$ cat src/rtl/boot_pkg.sv
// rtl/boot_pkg.sv - shared states and frame constants for the UART boot loader.
package boot_pkg;

    localparam logic [7:0] SYNC_BYTE      = 8'hA5;
    localparam int         BYTES_PER_WORD = 4;
    localparam int         COUNT_W        = 16;

    typedef enum logic [2:0] {
        ST_IDLE,
        ST_CNT_LO,
        ST_CNT_HI,
        ST_DATA,
        ST_CSUM,
        ST_DONE,
        ST_ERR
    } boot_state_e;

    typedef enum logic [1:0] {
        RX_IDLE,
        RX_START,
        RX_BITS,
        RX_STOP
    } rx_state_e;

endpackage

$ cat src/rtl/uart_rx_core.sv
// rtl/uart_rx_core.sv - 8N1 UART receiver: synchronizer, mid-bit sampler, shift register.
module uart_rx_core #(
    parameter int CLKS_PER_BIT = 868
) (
    input  logic       clk,
    input  logic       rst,
    input  logic       rx,
    output logic       byte_valid,
    output logic [7:0] byte_data,
    output logic       frame_err
);
    import boot_pkg::*;

    localparam int            CW   = $clog2(CLKS_PER_BIT);
    localparam logic [CW-1:0] HALF = CW'(CLKS_PER_BIT / 2 - 1);
    localparam logic [CW-1:0] FULL = CW'(CLKS_PER_BIT - 1);

    logic          rx_meta_q, rx_sync_q, rx_prev_q;
    rx_state_e     state_q, state_d;
    logic [CW-1:0] cnt_q, cnt_d;
    logic [2:0]    bit_q, bit_d;
    logic [7:0]    shift_q, shift_d;
    logic          valid_q, valid_d;
    logic          ferr_q, ferr_d;

    always_ff @(posedge clk) begin
        if (rst) begin
            rx_meta_q <= 1'b1;
            rx_sync_q <= 1'b1;
            rx_prev_q <= 1'b1;
            state_q   <= RX_IDLE;
            cnt_q     <= '0;
            bit_q     <= '0;
            shift_q   <= '0;
            valid_q   <= 1'b0;
            ferr_q    <= 1'b0;
        end else begin
            rx_meta_q <= rx;
            rx_sync_q <= rx_meta_q;
            rx_prev_q <= rx_sync_q;
            state_q   <= state_d;
            cnt_q     <= cnt_d;
            bit_q     <= bit_d;
            shift_q   <= shift_d;
            valid_q   <= valid_d;
            ferr_q    <= ferr_d;
        end
    end

    always_comb begin
        state_d = state_q;
        cnt_d   = cnt_q;
        bit_d   = bit_q;
        shift_d = shift_q;
        valid_d = 1'b0;
        ferr_d  = 1'b0;
        case (state_q)
            RX_IDLE: begin
                if (rx_prev_q && !rx_sync_q) begin
                    state_d = RX_START;
                    cnt_d   = '0;
                end
            end
            RX_START: begin
                // A line that is high again at mid start bit was only a glitch.
                if (cnt_q == HALF) begin
                    cnt_d   = '0;
                    bit_d   = '0;
                    state_d = rx_sync_q ? RX_IDLE : RX_BITS;
                end else begin
                    cnt_d = cnt_q + CW'(1);
                end
            end
            RX_BITS: begin
                if (cnt_q == FULL) begin
                    cnt_d   = '0;
                    shift_d = {rx_sync_q, shift_q[7:1]};
                    if (bit_q == 3'd7) state_d = RX_STOP;
                    else               bit_d   = bit_q + 3'd1;
                end else begin
                    cnt_d = cnt_q + CW'(1);
                end
            end
            RX_STOP: begin
                if (cnt_q == FULL) begin
                    cnt_d   = '0;
                    state_d = RX_IDLE;
                    valid_d = rx_sync_q;
                    ferr_d  = !rx_sync_q;
                end else begin
                    cnt_d = cnt_q + CW'(1);
                end
            end
            default: state_d = RX_IDLE;
        endcase
    end

    assign byte_valid = valid_q;
    assign byte_data  = shift_q;
    assign frame_err  = ferr_q;

endmodule

$ cat src/rtl/uart_boot_loader.sv
// rtl/uart_boot_loader.sv - receives a framed image over UART, writes it to instruction
// RAM and releases the CPU from reset once the checksum matches.
module uart_boot_loader #(
    parameter int CLKS_PER_BIT = 868,
    parameter int ADDR_W       = 8,
    parameter int TIMEOUT_CYC  = 1000000
) (
    input  logic              clk,
    input  logic              rst,
    input  logic              uart_rx,
    output logic              imem_we,
    output logic [ADDR_W-1:0] imem_addr,
    output logic [31:0]       imem_wdata,
    output logic              cpu_rst,
    output logic              boot_done,
    output logic              boot_err
);
    import boot_pkg::*;

    localparam int AW1   = ADDR_W + 1;
    localparam int TW    = $clog2(TIMEOUT_CYC + 1);
    localparam int DEPTH = 2 ** ADDR_W;

    logic               byte_valid, frame_err;
    logic [7:0]         byte_data;

    boot_state_e        state_q, state_d;
    logic [COUNT_W-1:0] count_q, count_d;
    logic [AW1-1:0]     addr_q, addr_d;
    logic [1:0]         byte_idx_q, byte_idx_d;
    logic [23:0]        word_q, word_d;
    logic               we_q, we_d;
    logic [31:0]        wdata_q, wdata_d;
    logic [7:0]         csum_q, csum_d;
    logic [TW-1:0]      to_cnt_q, to_cnt_d;
    logic [COUNT_W-1:0] n_words;
    logic               counting, timeout_fire;

    uart_rx_core #(.CLKS_PER_BIT(CLKS_PER_BIT)) u_rx (
        .clk        (clk),
        .rst        (rst),
        .rx         (uart_rx),
        .byte_valid (byte_valid),
        .byte_data  (byte_data),
        .frame_err  (frame_err)
    );

    assign counting     = (state_q == ST_CNT_LO) || (state_q == ST_CNT_HI) ||
                          (state_q == ST_DATA)   || (state_q == ST_CSUM);
    // Counter holds "cycles since the last byte_valid", so firing at TIMEOUT_CYC-1
    // puts boot_err exactly TIMEOUT_CYC cycles after that byte_valid.
    assign timeout_fire = counting && !byte_valid && (to_cnt_q == TW'(TIMEOUT_CYC - 1));
    assign n_words      = {byte_data, count_q[7:0]};

    always_ff @(posedge clk) begin
        if (rst) begin
            state_q    <= ST_IDLE;
            count_q    <= '0;
            addr_q     <= '0;
            byte_idx_q <= '0;
            word_q     <= '0;
            we_q       <= 1'b0;
            wdata_q    <= '0;
            csum_q     <= '0;
            to_cnt_q   <= '0;
        end else begin
            state_q    <= state_d;
            count_q    <= count_d;
            addr_q     <= addr_d;
            byte_idx_q <= byte_idx_d;
            word_q     <= word_d;
            we_q       <= we_d;
            wdata_q    <= wdata_d;
            csum_q     <= csum_d;
            to_cnt_q   <= to_cnt_d;
        end
    end

    always_comb begin
        state_d    = state_q;
        count_d    = count_q;
        addr_d     = addr_q;
        byte_idx_d = byte_idx_q;
        word_d     = word_q;
        we_d       = 1'b0;
        wdata_d    = wdata_q;
        csum_d     = csum_q;
        to_cnt_d   = to_cnt_q;

        if (we_q) addr_d = addr_q + AW1'(1);

        if (byte_valid)                         to_cnt_d = TW'(1);
        else if (!counting)                     to_cnt_d = '0;
        else if (to_cnt_q != TW'(TIMEOUT_CYC))  to_cnt_d = to_cnt_q + TW'(1);

        case (state_q)
            ST_IDLE, ST_ERR: begin
                if (byte_valid && byte_data == SYNC_BYTE) begin
                    state_d = ST_CNT_LO;
                    csum_d  = '0;
                end
            end
            ST_CNT_LO: begin
                if (byte_valid) begin
                    count_d[7:0] = byte_data;
                    state_d      = ST_CNT_HI;
                end
            end
            ST_CNT_HI: begin
                if (byte_valid) begin
                    count_d    = n_words;
                    addr_d     = '0;
                    byte_idx_d = '0;
                    if (n_words == '0 || 32'(n_words) > 32'(DEPTH)) state_d = ST_ERR;
                    else                                           state_d = ST_DATA;
                end
            end
            ST_DATA: begin
                if (byte_valid) begin
                    word_d     = {byte_data, word_q[23:8]};
                    csum_d     = csum_q + byte_data;
                    byte_idx_d = byte_idx_q + 2'd1;
                    if (byte_idx_q == 2'(BYTES_PER_WORD - 1)) begin
                        we_d    = 1'b1;
                        wdata_d = {byte_data, word_q};
                        if (32'(addr_q) + 32'd1 == 32'(count_q)) state_d = ST_CSUM;
                    end
                end
            end
            ST_CSUM: begin
                if (byte_valid) state_d = (byte_data == csum_q) ? ST_DONE : ST_ERR;
            end
            default: ;
        endcase

        if (counting && (frame_err || timeout_fire)) state_d = ST_ERR;
    end

    assign imem_we    = we_q;
    assign imem_addr  = addr_q[ADDR_W-1:0];
    assign imem_wdata = wdata_q;
    assign cpu_rst    = (state_q != ST_DONE);
    assign boot_done  = (state_q == ST_DONE);
    assign boot_err   = (state_q == ST_ERR);

endmodule

$ cat config.mk
export PLATFORM = ihp-sg13g2
export DESIGN_NAME = uart_boot_loader
export DESIGN_NICKNAME = d
export VERILOG_FILES = /design/src/rtl/boot_pkg.sv /design/src/rtl/uart_rx_core.sv /design/src/rtl/uart_boot_loader.sv
export SDC_FILE = /design/constraint.sdc
export NUM_CORES = 1
export LEC_CHECK = 0
export BUFFER_PORTS_ARGS = -buffer_cell sg13g2_buf_2
export CAP_MARGIN = 40
export CORE_MARGIN = 25
export CORE_UTILIZATION = 55
export CTS_BUF_LIST = sg13g2_buf_16
export CTS_CLUSTER_DIAMETER = 60
export DETAILED_ROUTE_END_ITERATION = 16
export GPL_TIMING_DRIVEN = 1
export PLACE_DENSITY = 0.75
export RECOVER_POWER = 25
export REMOVE_ABC_BUFFERS = 1
export SLEW_MARGIN = 20
export SYNTH_ARGS = -nofsm -noshare
export SYNTH_HDL_FRONTEND = slang
export SYNTH_HIERARCHICAL = 1
export SYNTH_SLANG_ARGS = --single-unit
$ cat constraint.sdc
create_clock -name clk -period 2.95 [get_ports clk]
set_clock_uncertainty 0.15 [all_clocks]
set_input_delay 0.4425 -clock clk [delete_from_list [all_inputs] [get_ports clk]]
set_output_delay 0.4425 -clock clk [all_outputs]
set_load 0.005 [all_outputs]
After elaboration in Yosys (flattened, before gate mapping). Cells that the tools add are included.

Bits in registers: 143. Input port bits: 3. Output and inout port bits: 44. Logic and storage cells: 153.

Add/subtract/negate cells: 7. $lt $le $gt $ge: 1. Equal/unequal tests: 40. Mux-type cells: 41. Bitwise gates (word level): 6. Reduce and logical (&&, ||, !) cells: 37.

Operators with widths (count): $mux 3 (12); $pmux 8 s2 (2); $mux 10 (3); $pmux 10 s3 (1); $mux 9 (3); $mux 8 (3); $ne 2x1->1 const B (11); $ne 3x1->1 const B (7); $add 20x1->20 const B (1); $eq 20x20->1 const B (1); $ne 20x20->1 const B (1); $mux 2 (9); $eq 10x16->1 (1); $gt 16x9->1 const B (1); $logic_not 16->1 (1); $reduce_and 8->1 (2); $pmux 3 s5 (1); $eq 3x3->1 const B (4); $reduce_and 3->1 (4); $add 10x1->10 const B (1); $add 9x1->10 const B (1); $eq 10x10->1 const B (1); $eq 10x9->1 const B (1); $add 9x1->9 const B (1); 29 further kinds (59).

Depth between registers and ports, before layout. Gate-level depths: netlist (run 1).

Depth after elaboration: 10. Depth in mapped cells: 10. Gate-level depth less buffers: 7.

Modules after synthesis. Netlist (run 1), hierarchy kept.

By module, submodules not included: uart_boot_loader (times used 1, cells an instance 720, area each 11113.0 sq um); uart_rx_core (times used 1, cells an instance 166, area each 2736.0 sq um).

Worst setup path after synthesis (run 1). Ideal clock, no wire load.

Path type: register -> register. Start point: reg addr_q[2]. End point: reg, netlist name state_q[0]. Setup time: 0.117 ns. Data arrival time: 1.315 ns. Setup slack: 1.368 ns. Cell stages (with the launch flop): 11. Cell sequence: dfrbpq_1 buf_4 and4_1 buf_2 and2_1 buf_1 xnor2_1 or4_1 a221oi_1 nand3_1 and2_1.

RTL lines: start, declared (line uart_boot_loader.sv:29) `logic [AW1-1:0] addr_q, addr_d;`; start signal, assigned (line uart_boot_loader.sv:69) `addr_q <= addr_d;`.

==> out/metrics.yaml, run 1 <==
drive_above_1_share_pct: 6.12
cts.sinks: 143
path_class: "reg -> reg"
yosysUniqueCellTypes: 37
status: "complete, but fails checks"
ff2ff_path_depth: 8
start_util_pct: 56.6
cts_resized: 0
antenna_cells: 0
drc: 0
clk_pin_slew_worst_paths_ns: 0.02
gp_congestion: 0.483
violations: "fanout limit"
die_w_microns: 209
vdd_drop_max_v: 0.00589
synth-seq-area-share_pct: 50.6
final-hold-violation-count: 0
grt_setup_unrepaired: "no"
path_buf_inv: 3
viasPerCell: 5.73
crit_cells: 8
synth_top_area_share_pct: 50.6
grt_usage_pct: 7.77
drt_iter0_drc: 402
ys_ff_latch: 143
dp.cells: 1063
avgSynthCellArea_sq_um: 15.6
r2r-start: "state_q[2]"
period_minus_slack_ns: 1.97
setup_viol: 0
p_per_area_nw_per_um2: 347
antenna_found_initial: 0
dp_hpwl_microns: 17400
cp_max_fo: 8
die_y_microns: 209
slowest_stage: "nor2_1"
final.fill_count: 1143
vias: 6455
worst_slew_pin_slew_ns: 0.391
grt_pass1_vias: 6391
cp_slowest_stage_delay_ns: 0.30
cp-endpoint: "imem_wdata[28]"
synthFlopType: "dfrbpq_1"
worstSetupStartpoint: "state_q[2]"
critPathLaunchType: "flop"
arrival_ns: 1.97
drv_fanout: 1
antenna_left: 0
coreArea_sq_um: 24500
r2r-end: "imem_wdata[28]"
cts_buffers: 49
drt-total-wl_microns: 24700
wl_per_cell_microns: 21.9
ioPinCount: 47
grt_pass1_wl_microns: 40100
crit_family: "simple AND/OR/NAND/NOR gates"
clock.fmax_mhz: 507
r2r_slack_ns: 0.98
cts-root-buf: "buf_16"
min_path_type: "reg -> reg"
finalMaxSlewViolations: 0
postCtsSetupRepairBufs: 0
end_kind: "flop"
io_buffer_count: 46
drt_pass1_iterations: 5
clk_latency_ns: 0.29
ys_top_cells_by_area: "dfrbpq_1 51%, nand2_1 8.8%, a21oi_1 6.6%"
finalNetCount: 1117
multiInputGateArea_sq_um: 6070
power_leakage_uw: 0.553
crit_required_ns: 2.95
syn2layout_area_growth_pct: 25.2
rows: 41
synth.cell_area_sq_um: 13800
tns_ns: 0
yosysTopAreaCell: "dfrbpq_1"
gr-total-overflow: 0
holdBufCountCts: 0
tapcell.inserted: 0
fin_cells: 1127
fp.dieArea_sq_um: 43500
cap_violations: 0
syn_inst: 886
cts_tree: "built"
yosysWarnings: 4
cts_htree_levels: 5
slew_headroom_pct: 84.4
grt_max_degree: 17
clock_path_buffers: 3
final.period_utilization_pct: 66.9
crit_path_cell_trace: "inv_1 > nand2_1 > or2_1 > nor2_1 > buf_1 > buf_1 > nand2_1 > a21oi_1"
seqCellArea_sq_um: 7010
==> cells by family (layout without fill, tap and decap cells) <==
kind of cell	count (synthesis)	after routing	synth area share, %
AOI/OAI and AO/OA	168	168	11.8
buffers and inverters	96	196	5.52
and+or+nand+nor	419	419	25.8
DFF	143	143	50.6
xor gates and xnor gates	54	54	5.66
other	2	143	0.105
muxes	4	4	0.524
==> placed cells by master (no fill, tap or decap), types with 4 or more instances in the layout <==
cell type,netlist,routed
or3_1,5,5
xor2_1,21,21
mux2_1,4,4
a21oi_1,100,100
buf_16,0,49
a21o_1,6,6
and2_1,18,18
inv_1,21,36
nand3_1,27,27
dfrbpq_1,143,143
a22oi_1,7,7
nor4_1,10,10
buf_2,16,6
nand2b_1,8,8
xnor2_1,33,33
o21ai_1,40,40
nor2b_1,15,15
nor2b_2,5,5
or4_1,6,6
buf_1,51,105
nor3_1,19,19
a221oi_1,14,14
nand2_1,168,168
nor2_1,82,82
or2_1,14,14
tiehi,2,143
nand4_1,26,26
==> synth_stat cells (all sizes together) (8+ instances only) <==
cell type,n
nor3,20
or2,14
nand2b,8
nand3,27
nand4,26
xor2,21
nor4,12
a221oi,14
nand2,168
nor2b,20
dfrbpq,143
inv,21
xnor2,33
a21oi,101
o21ai,40
nor2,83
and2,18
buf,75
==> registers in the layout, indices dropped and copies added (netlist names) <==
register	cells
word_q	24
to_cnt_q	20
u_rx/state_q	2
byte_idx_q	2
imem_wdata	32
u_rx/frame_err	1
count_q	16
u_rx/bit_q	3
addr_q	9
u_rx/rx_meta_q	1
imem_we	1
u_rx/rx_prev_q	1
state_q	3
u_rx/byte_valid	1
u_rx/rx_sync_q	1
csum_q	8
u_rx/cnt_q	10
u_rx/byte_data	8
==> final cells by class <==
type / instances / share of cell area (%)
Clock buffer: 49 / 12.8
Clock inverter: 15 / 0.471
Inverter: 21 / 0.659
Multi-Input combinational cell: 645 / 35.0
Sequential cell: 143 / 40.4
Tie cell: 143 / 5.98
Timing Repair Buffer: 111 / 4.71
==> routing by layer <==
layer   vias to the layer above  wire length (microns)  GRT usage [%]
Metal3                      169                   9920           11.5
Metal5                        -                      7              0
Metal2                     2859                  14100           20.4
Metal1                     3425                      -              -
Metal4                        2                    730          0.174
==> worst min-delay path by stage <==
stage                     cells after the start             end            from
final                                         1  u_rx/rx_sync_q  u_rx/rx_meta_q
after global routing                          1  u_rx/rx_sync_q  u_rx/rx_meta_q
after CTS                                     1  u_rx/rx_sync_q  u_rx/rx_meta_q
after detailed placement                      1  u_rx/rx_sync_q  u_rx/rx_meta_q
after global placement                        1  u_rx/rx_sync_q  u_rx/rx_meta_q
after floorplan                               1  u_rx/rx_sync_q  u_rx/rx_meta_q
==> per-stage QoR <==
| stage | total power, uW | setup WS, ns | area [sq um] | utilization, % | hold WS, ns |
|---|---|---|---|---|---|
| finish | 6010 | 0.976 | 17300 | 70.9 | 0.134 |
| global route | 6150 | 0.807 | 17300 | 70.9 | 0.149 |
| CTS | 6030 | 0.997 | 17400 | 71.2 | 0.138 |
| detailed placement | 2760 | 1.07 | 15100 | 61.7 | 0.129 |
| global placement | 2760 | 1.18 | 15100 | 61.7 | 0.120 |
| floorplan | 2730 | 0.854 | 14200 | - | 0.116 |
==> report_power, final <==
part	switching [uW]	internal, uW	total [uW]
logic	69.8	22.4	92.3
registers	11.5	2640	2650
clock network	849	2420	3270
(Power assumes the default switching activity.)
==> run 2: changes to the inputs <==
--- a/config.mk
+++ b/config.mk
@@ -13,7 +13,7 @@
 export CTS_CLUSTER_DIAMETER = 60
 export DETAILED_ROUTE_END_ITERATION = 16
 export GPL_TIMING_DRIVEN = 1
-export PLACE_DENSITY = 0.75
+export PLACE_DENSITY = 0.79
 export RECOVER_POWER = 25
 export REMOVE_ABC_BUFFERS = 1
 export SLEW_MARGIN = 20
==> constraint.sdc (replaced) <==
create_clock -name clk -period 1.8 [get_ports clk]
set_clock_uncertainty 0.15 [all_clocks]
set_input_delay 0.27 -clock clk [delete_from_list [all_inputs] [get_ports clk]]
set_output_delay 0.27 -clock clk [all_outputs]
set_load 0.005 [all_outputs]
==> out/metrics.yaml, run 2 (synthesized netlist as in run 1, its figures left out) <==
wl_metal2_microns: 13900  # -1.2%
p_int_uw: 8330  # +64%
grt_pass1_wl_microns: 40500  # +1.1%
power_frac_clock_pct: 54.2  # about the same
fin_cells: 1141  # +1.2%
crit_path_cell_trace: "or4_1 > nor4_2 > a21oi_1 > a21oi_2 > buf_1 > o21ai_1 > a22oi_1 > nor2_1"
vdd_drop_max_v: 0.00500  # -15%
drv_fanout: 1  # unchanged
cp_max_fo: 8  # unchanged
grt_pass1_vias: 6524  # +2.1%
grt_max_degree: 17  # unchanged
cts_tree: "built"
fin_area_sq_um: 17500  # +0.94%
drt_pass1_iterations: 4  # -1
worstSetupStartpoint: "u_rx/byte_data[4]"
crit_required_ns: 1.82  # -1.13 ns
grt_setup_unrepaired: "no"
finalNetCount: 1131  # +1.3%
end_kind: "flop"
ff2ff_path_depth: 8  # unchanged
wl_per_cell_microns: 21.7  # -1.2%
power_leakage_uw: 0.553  # about the same
status: "complete, but fails checks"
vias: 6486  # +0.48%
clock.fmax_mhz: 596  # +18%
drt_iter0_drc: 432  # +7.5%
min_path_cells: 1  # unchanged
io_buffer_count: 46  # unchanged
clock_path_buffers: 3  # unchanged
viasPerCell: 5.68  # -0.75%
cts-root-buf: "buf_16"
antenna_cells: 0  # unchanged
gp_congestion: 0.475  # -1.8%
cap_violations: 0  # unchanged
grt_usage_pct: 7.86  # +0.093 points
coreArea_sq_um: 24500  # unchanged
setup_viol: 0  # unchanged
die_w_microns: 209  # unchanged
drc: 0  # unchanged
pre_cts_ws_ns: 0.158  # -0.909 ns
syn2layout_area_growth_pct: 26.4
p_seq_share_pct: 44.2  # about the same
clk_pin_slew_worst_paths_ns: 0.02  # about the same
dp.cells: 1072  # +0.85%
p_per_area_nw_per_um2: 562  # +62%
hold_ws_ns: 0.132  # -0.00190 ns
switching_share_pct: 15.3  # -0.18 points
worst_slew_pin_slew_ns: 0.364  # -0.0273 ns
cts.sinks: 143  # unchanged
path_class: "reg -> reg"
cts_buffers: 49  # unchanged
violations: "fanout limit"
slew_headroom_pct: 85.5  # +1.1 points
drt-total-wl_microns: 24700  # about the same
final.period_utilization_pct: 93.2  # +26 points
period_minus_slack_ns: 1.68  # -0.296 ns
r2r-start: "u_rx/byte_data[4]"
final-hold-violation-count: 0  # unchanged
cts_htree_levels: 5  # unchanged
start_util_pct: 56.6  # unchanged
hold_end: "u_rx/rx_sync_q"
cp_slowest_stage_delay_ns: 0.27  # -0.03 ns
pwr-share-comb_pct: 1.6  # about the same
tns_ns: 0  # unchanged
drive_above_1_share_pct: 6.84  # +0.71 points
slowest_stage: "or4_1"
fp.dieArea_sq_um: 43500  # unchanged
rows: 41  # unchanged
gr-total-overflow: 0  # unchanged
metal3_length_microns: 9800  # -1.1%
final_cell_mix: "167 x nand2_1, 143 x dfrbpq_1, 143 x tiehi"
ioPinCount: 47  # unchanged
antenna_found_initial: 0  # unchanged
critPathLaunchType: "flop"
clk_latency_ns: 0.29  # about the same
finalMaxSlewViolations: 0  # unchanged
r2r-end: "csum_q[2]"
r2r_slack_ns: 0.12  # -0.85 ns
wl_metal4_microns: 993  # +36%
tapcell.inserted: 0  # unchanged
largest_register_ffs: 32  # unchanged
layout_commonest_cell: "nand2_1"
hp-start: "u_rx/rx_meta_q"
min_path_type: "reg -> reg"
die_y_microns: 209  # unchanged
p_switching_uw: 1510  # +62%
placed_cell_area_sq_um: 15200  # +0.70%
fin_ws_ns: 0.122  # -0.854 ns
antenna_left: 0  # unchanged
arrival_ns: 1.69  # -0.28 ns
dp_hpwl_microns: 17800  # +2.3%
==> run 2: changes by cell type in the layout (fill, tap and decap cells not counted) <==
cell           delta
nand2_2           +1
dlygate4sd3_1     +2
buf_2             +5
buf_1             +4
buf_8             +1
nand2_1           -1
buf_4             +2
==> run 2: cell type report <==
cell class | count | area (sq um)
inverter | 21 | 114
clock inverter | 15 | 81.6
multi-input combinational | 645 | 6070
fill | 1098 | 6970
timing repair buffer | 125 | 976
clock buffer | 49 | 2220
sequential | 143 | 7010
tie | 143 | 1040
==> run 2: what timing repair did <==
action,4_1_cts,5_1_grt
gates resized for setup,0,1
setup endpoints to repair,0,2
hold endpoints to repair,2,0
hold buffers,2,0
setup buffers,0,3
==> run 2: worst max path at each step <==
stage / endpoint / slack [ns]
6_report: csum_q[2] / 0.12
5_1_grt: state_q[0] / 0.008
4_1_cts: csum_q[1] / 0.15
3_5_place_dp: csum_q[7] / 0.16
3_3_place_gp: state_q[0] / 0.20
2_1_floorplan: imem_wdata[0] / -0.30
==> run 2: through the flow <==
step,total power (uW),utilization [%]
floorplan,4470,-
global placement,4520,62.2
CTS,9860,71.7
global route,10000,71.5
detailed placement,4520,62.2
finish,9840,71.5
==> run 2: per-layer routing <==
metal,share of wire (%),track usage (%),vias up
Metal1,-,-,3459
Metal2,56,21.6,2851
Metal3,40,11.1,174
Metal4,4.0,0,2
Metal5,0.061,0,-
==> run 2: power groups by stage <==
stage               combinational [uW]  clock, uW  sequential, uW
CTS                                149       5360            4350
finish                             157       5330            4350
floorplan                         91.8          0            4380
global route                       180       5520            4350
global placement                   143          0            4380
detailed placement                 145          0            4380
==> run 2: critical path: cells and delay by family, from the launching register on <==
family	cells	cell delay [ns]
AND/OR/NAND/NOR	3	0.56
buffers and inverters	1	0.11
AO/OA/AOI/OAI	4	0.46
flip-flops	1	0.26
==> run 3: changes to the inputs <==
--- a/config.mk
+++ b/config.mk
@@ -5,7 +5,7 @@
 export SDC_FILE = /design/constraint.sdc
 export NUM_CORES = 1
 export LEC_CHECK = 0
-export BUFFER_PORTS_ARGS = -buffer_cell sg13g2_buf_2
+export BUFFER_PORTS_ARGS = -buffer_cell sg13g2_buf_1
 export CAP_MARGIN = 40
 export CORE_MARGIN = 25
 export CORE_UTILIZATION = 55
==> out/metrics.yaml, run 3 (synthesized netlist as in run 1, its figures left out) <==
crit_required_ns: 1.82  # about the same
antenna_left: 0  # unchanged
dp_hpwl_microns: 17800  # about the same
grt_pass1_vias: 6445  # -1.2%
rows: 41  # unchanged
path_class: "reg -> reg"
slew_headroom_pct: 86.8  # +1.3 points
fin_ws_ns: 0.168  # +0.0462 ns
path_buf_inv: 0  # -1
p_per_area_nw_per_um2: 563  # +0.11%
drt_iter0_drc: 415  # -3.9%
crit_path_cell_trace: "nand4_1 > nor4_2 > and3_2 > and3_2 > nor2b_2 > and3_1 > nor3_2"
wl_metal2_microns: 14100  # +1.3%
cap_violations: 0  # unchanged
cts_resized: 0  # unchanged
wl_per_cell_microns: 21.8  # +0.56%
period_minus_slack_ns: 1.63  # -0.0462 ns
finalNetCount: 1132  # +0.088%
viasPerCell: 5.76  # +1.3%
crit_family: "simple AND/OR/NAND/NOR gates"
metal3_length_microns: 9870  # +0.70%
fp.dieArea_sq_um: 43500  # unchanged
syn2layout_area_growth_pct: 26.3  # about the same
layout_commonest_cell: "nand2_1"
worst_slew_pin_slew_ns: 0.331  # -0.0324 ns
end_kind: "flop"
cts_htree_levels: 5  # unchanged
clk_latency_ns: 0.29  # about the same
setup_viol: 0  # unchanged
coreArea_sq_um: 24500  # unchanged
slowest_stage: "dfrbpq_1"
final-hold-violation-count: 0  # unchanged
min_path_type: "reg -> reg"
cts-root-buf: "buf_16"
final_cell_mix: "168 x nand2_1, 143 x dfrbpq_1, 143 x tiehi"
largest_register_ffs: 32  # unchanged
grt_max_degree: 17  # unchanged
gr-total-overflow: 0  # unchanged
tapcell.inserted: 0  # unchanged
drv_fanout: 1  # unchanged
pre_cts_ws_ns: 0.0959  # -0.0618 ns
cts_tree: "built"
die_y_microns: 209  # unchanged
antenna_found_initial: 0  # unchanged
critPathLaunchType: "flop"
hold_ws_ns: 0.124  # -0.00764 ns
drt-total-wl_microns: 24900  # +0.65%
cpMostUsedCell: "and3_2"
cts.sinks: 143  # unchanged
status: "complete, but fails checks"
final.period_utilization_pct: 90.7  # -2.6 points
clk_pin_slew_worst_paths_ns: 0.02  # about the same
finalMaxSlewViolations: 0  # unchanged
violations: "fanout limit"
vdd_drop_max_v: 0.0100  # +100%
power_leakage_uw: 0.551  # -0.30%
die_w_microns: 209  # unchanged
arrival_ns: 1.65  # -0.04 ns
drive_above_1_share_pct: 6.13  # -0.71 points
clock.fmax_mhz: 613  # +2.8%
clock_path_buffers: 3  # unchanged
io_buffer_count: 46  # unchanged
final_util_pct: 71.5  # about the same
ioPinCount: 47  # unchanged
cts_buffers: 49  # unchanged
vias: 6573  # +1.3%
cp_slowest_stage_delay_ns: 0.24  # -0.03 ns
grt_pass1_wl_microns: 40500  # about the same
drc: 0  # unchanged
grt_setup_unrepaired: "no"
grt_usage_pct: 7.87  # about the same
wl_metal4_microns: 882  # -11%
drt_pass1_iterations: 5  # +1
start_util_pct: 56.6  # unchanged
gp_congestion: 0.476  # +0.32%
final.fill_count: 1093  # -0.46%
cp_max_fo: 6  # -2
antenna_cells: 0  # unchanged
## run 3: cell types whose count changed in the layout (fill, tap and decap cells not counted)
| cell | before | now |
|---|---|---|
| nand2_1 | 167 | 168 |
| nand2_2 | 1 | 0 |
| buf_1 | 109 | 118 |
| dlygate4sd3_1 | 2 | 1 |
| buf_2 | 11 | 5 |
| buf_4 | 2 | 0 |
| buf_8 | 1 | 2 |
## run 3: per-stage QoR
stage | power (uW) | setup TNS [ns] | cells | instance area (sq um)
floorplan | 4470 | -9.48 | 952 | 14200
global placement | 4530 | 0 | 1075 | 15200
detailed placement | 4530 | 0 | 1075 | 15200
CTS | 9860 | 0 | 1140 | 17500
global route | 10100 | 0 | 1142 | 17500
finish | 9840 | 0 | 1142 | 17500
## run 3: cell type report
cell class / instances / area, sq um / area share [%]
Multi-Input combinational cell: 645 / 6070 / 34.7
Timing Repair Buffer: 126 / 965 / 5.52
Tie cell: 143 / 1040 / 5.93
Inverter: 21 / 114 / 0.653
Sequential cell: 143 / 7010 / 40.0
Clock inverter: 15 / 81.6 / 0.467
Clock buffer: 49 / 2220 / 12.7
## run 3: repair_timing
item	4_1_cts	5_1_grt
setup buffers	0	2
endpoints found under the setup margin	0	2
hold endpoints to repair	1	0
hold buffers	1	0
## run 3: final timing paths
check	slack [ns]	start	endpoint	cells after the start
setup reg to reg	0.17	to_cnt_q[0]	to_cnt_q[17]	7
hold reg to reg	0.12	u_rx/rx_meta_q	u_rx/rx_sync_q	1
hold / removal	0.12	u_rx/rx_meta_q	u_rx/rx_sync_q	1
setup / recovery	0.17	to_cnt_q[0]	to_cnt_q[17]	7
## run 3: routing by layer
| layer | GRT usage [%] | vias up | part of all wire, % |
|---|---|---|---|
| Metal3 | 11.2 | 193 | 40 |
| Metal5 | 0 | - | 0.14 |
| Metal2 | 21.3 | 2914 | 57 |
| Metal1 | - | 3460 | - |
| Metal4 | 0.0410 | 6 | 3.5 |
## run 3: power breakdown
group | switching, uW | internal [uW] | total, uW
sequential | 19.4 | 4330 | 4350
combinational | 115 | 39.0 | 155
clock | 1380 | 3960 | 5340
total | 1510 | 8330 | 9840
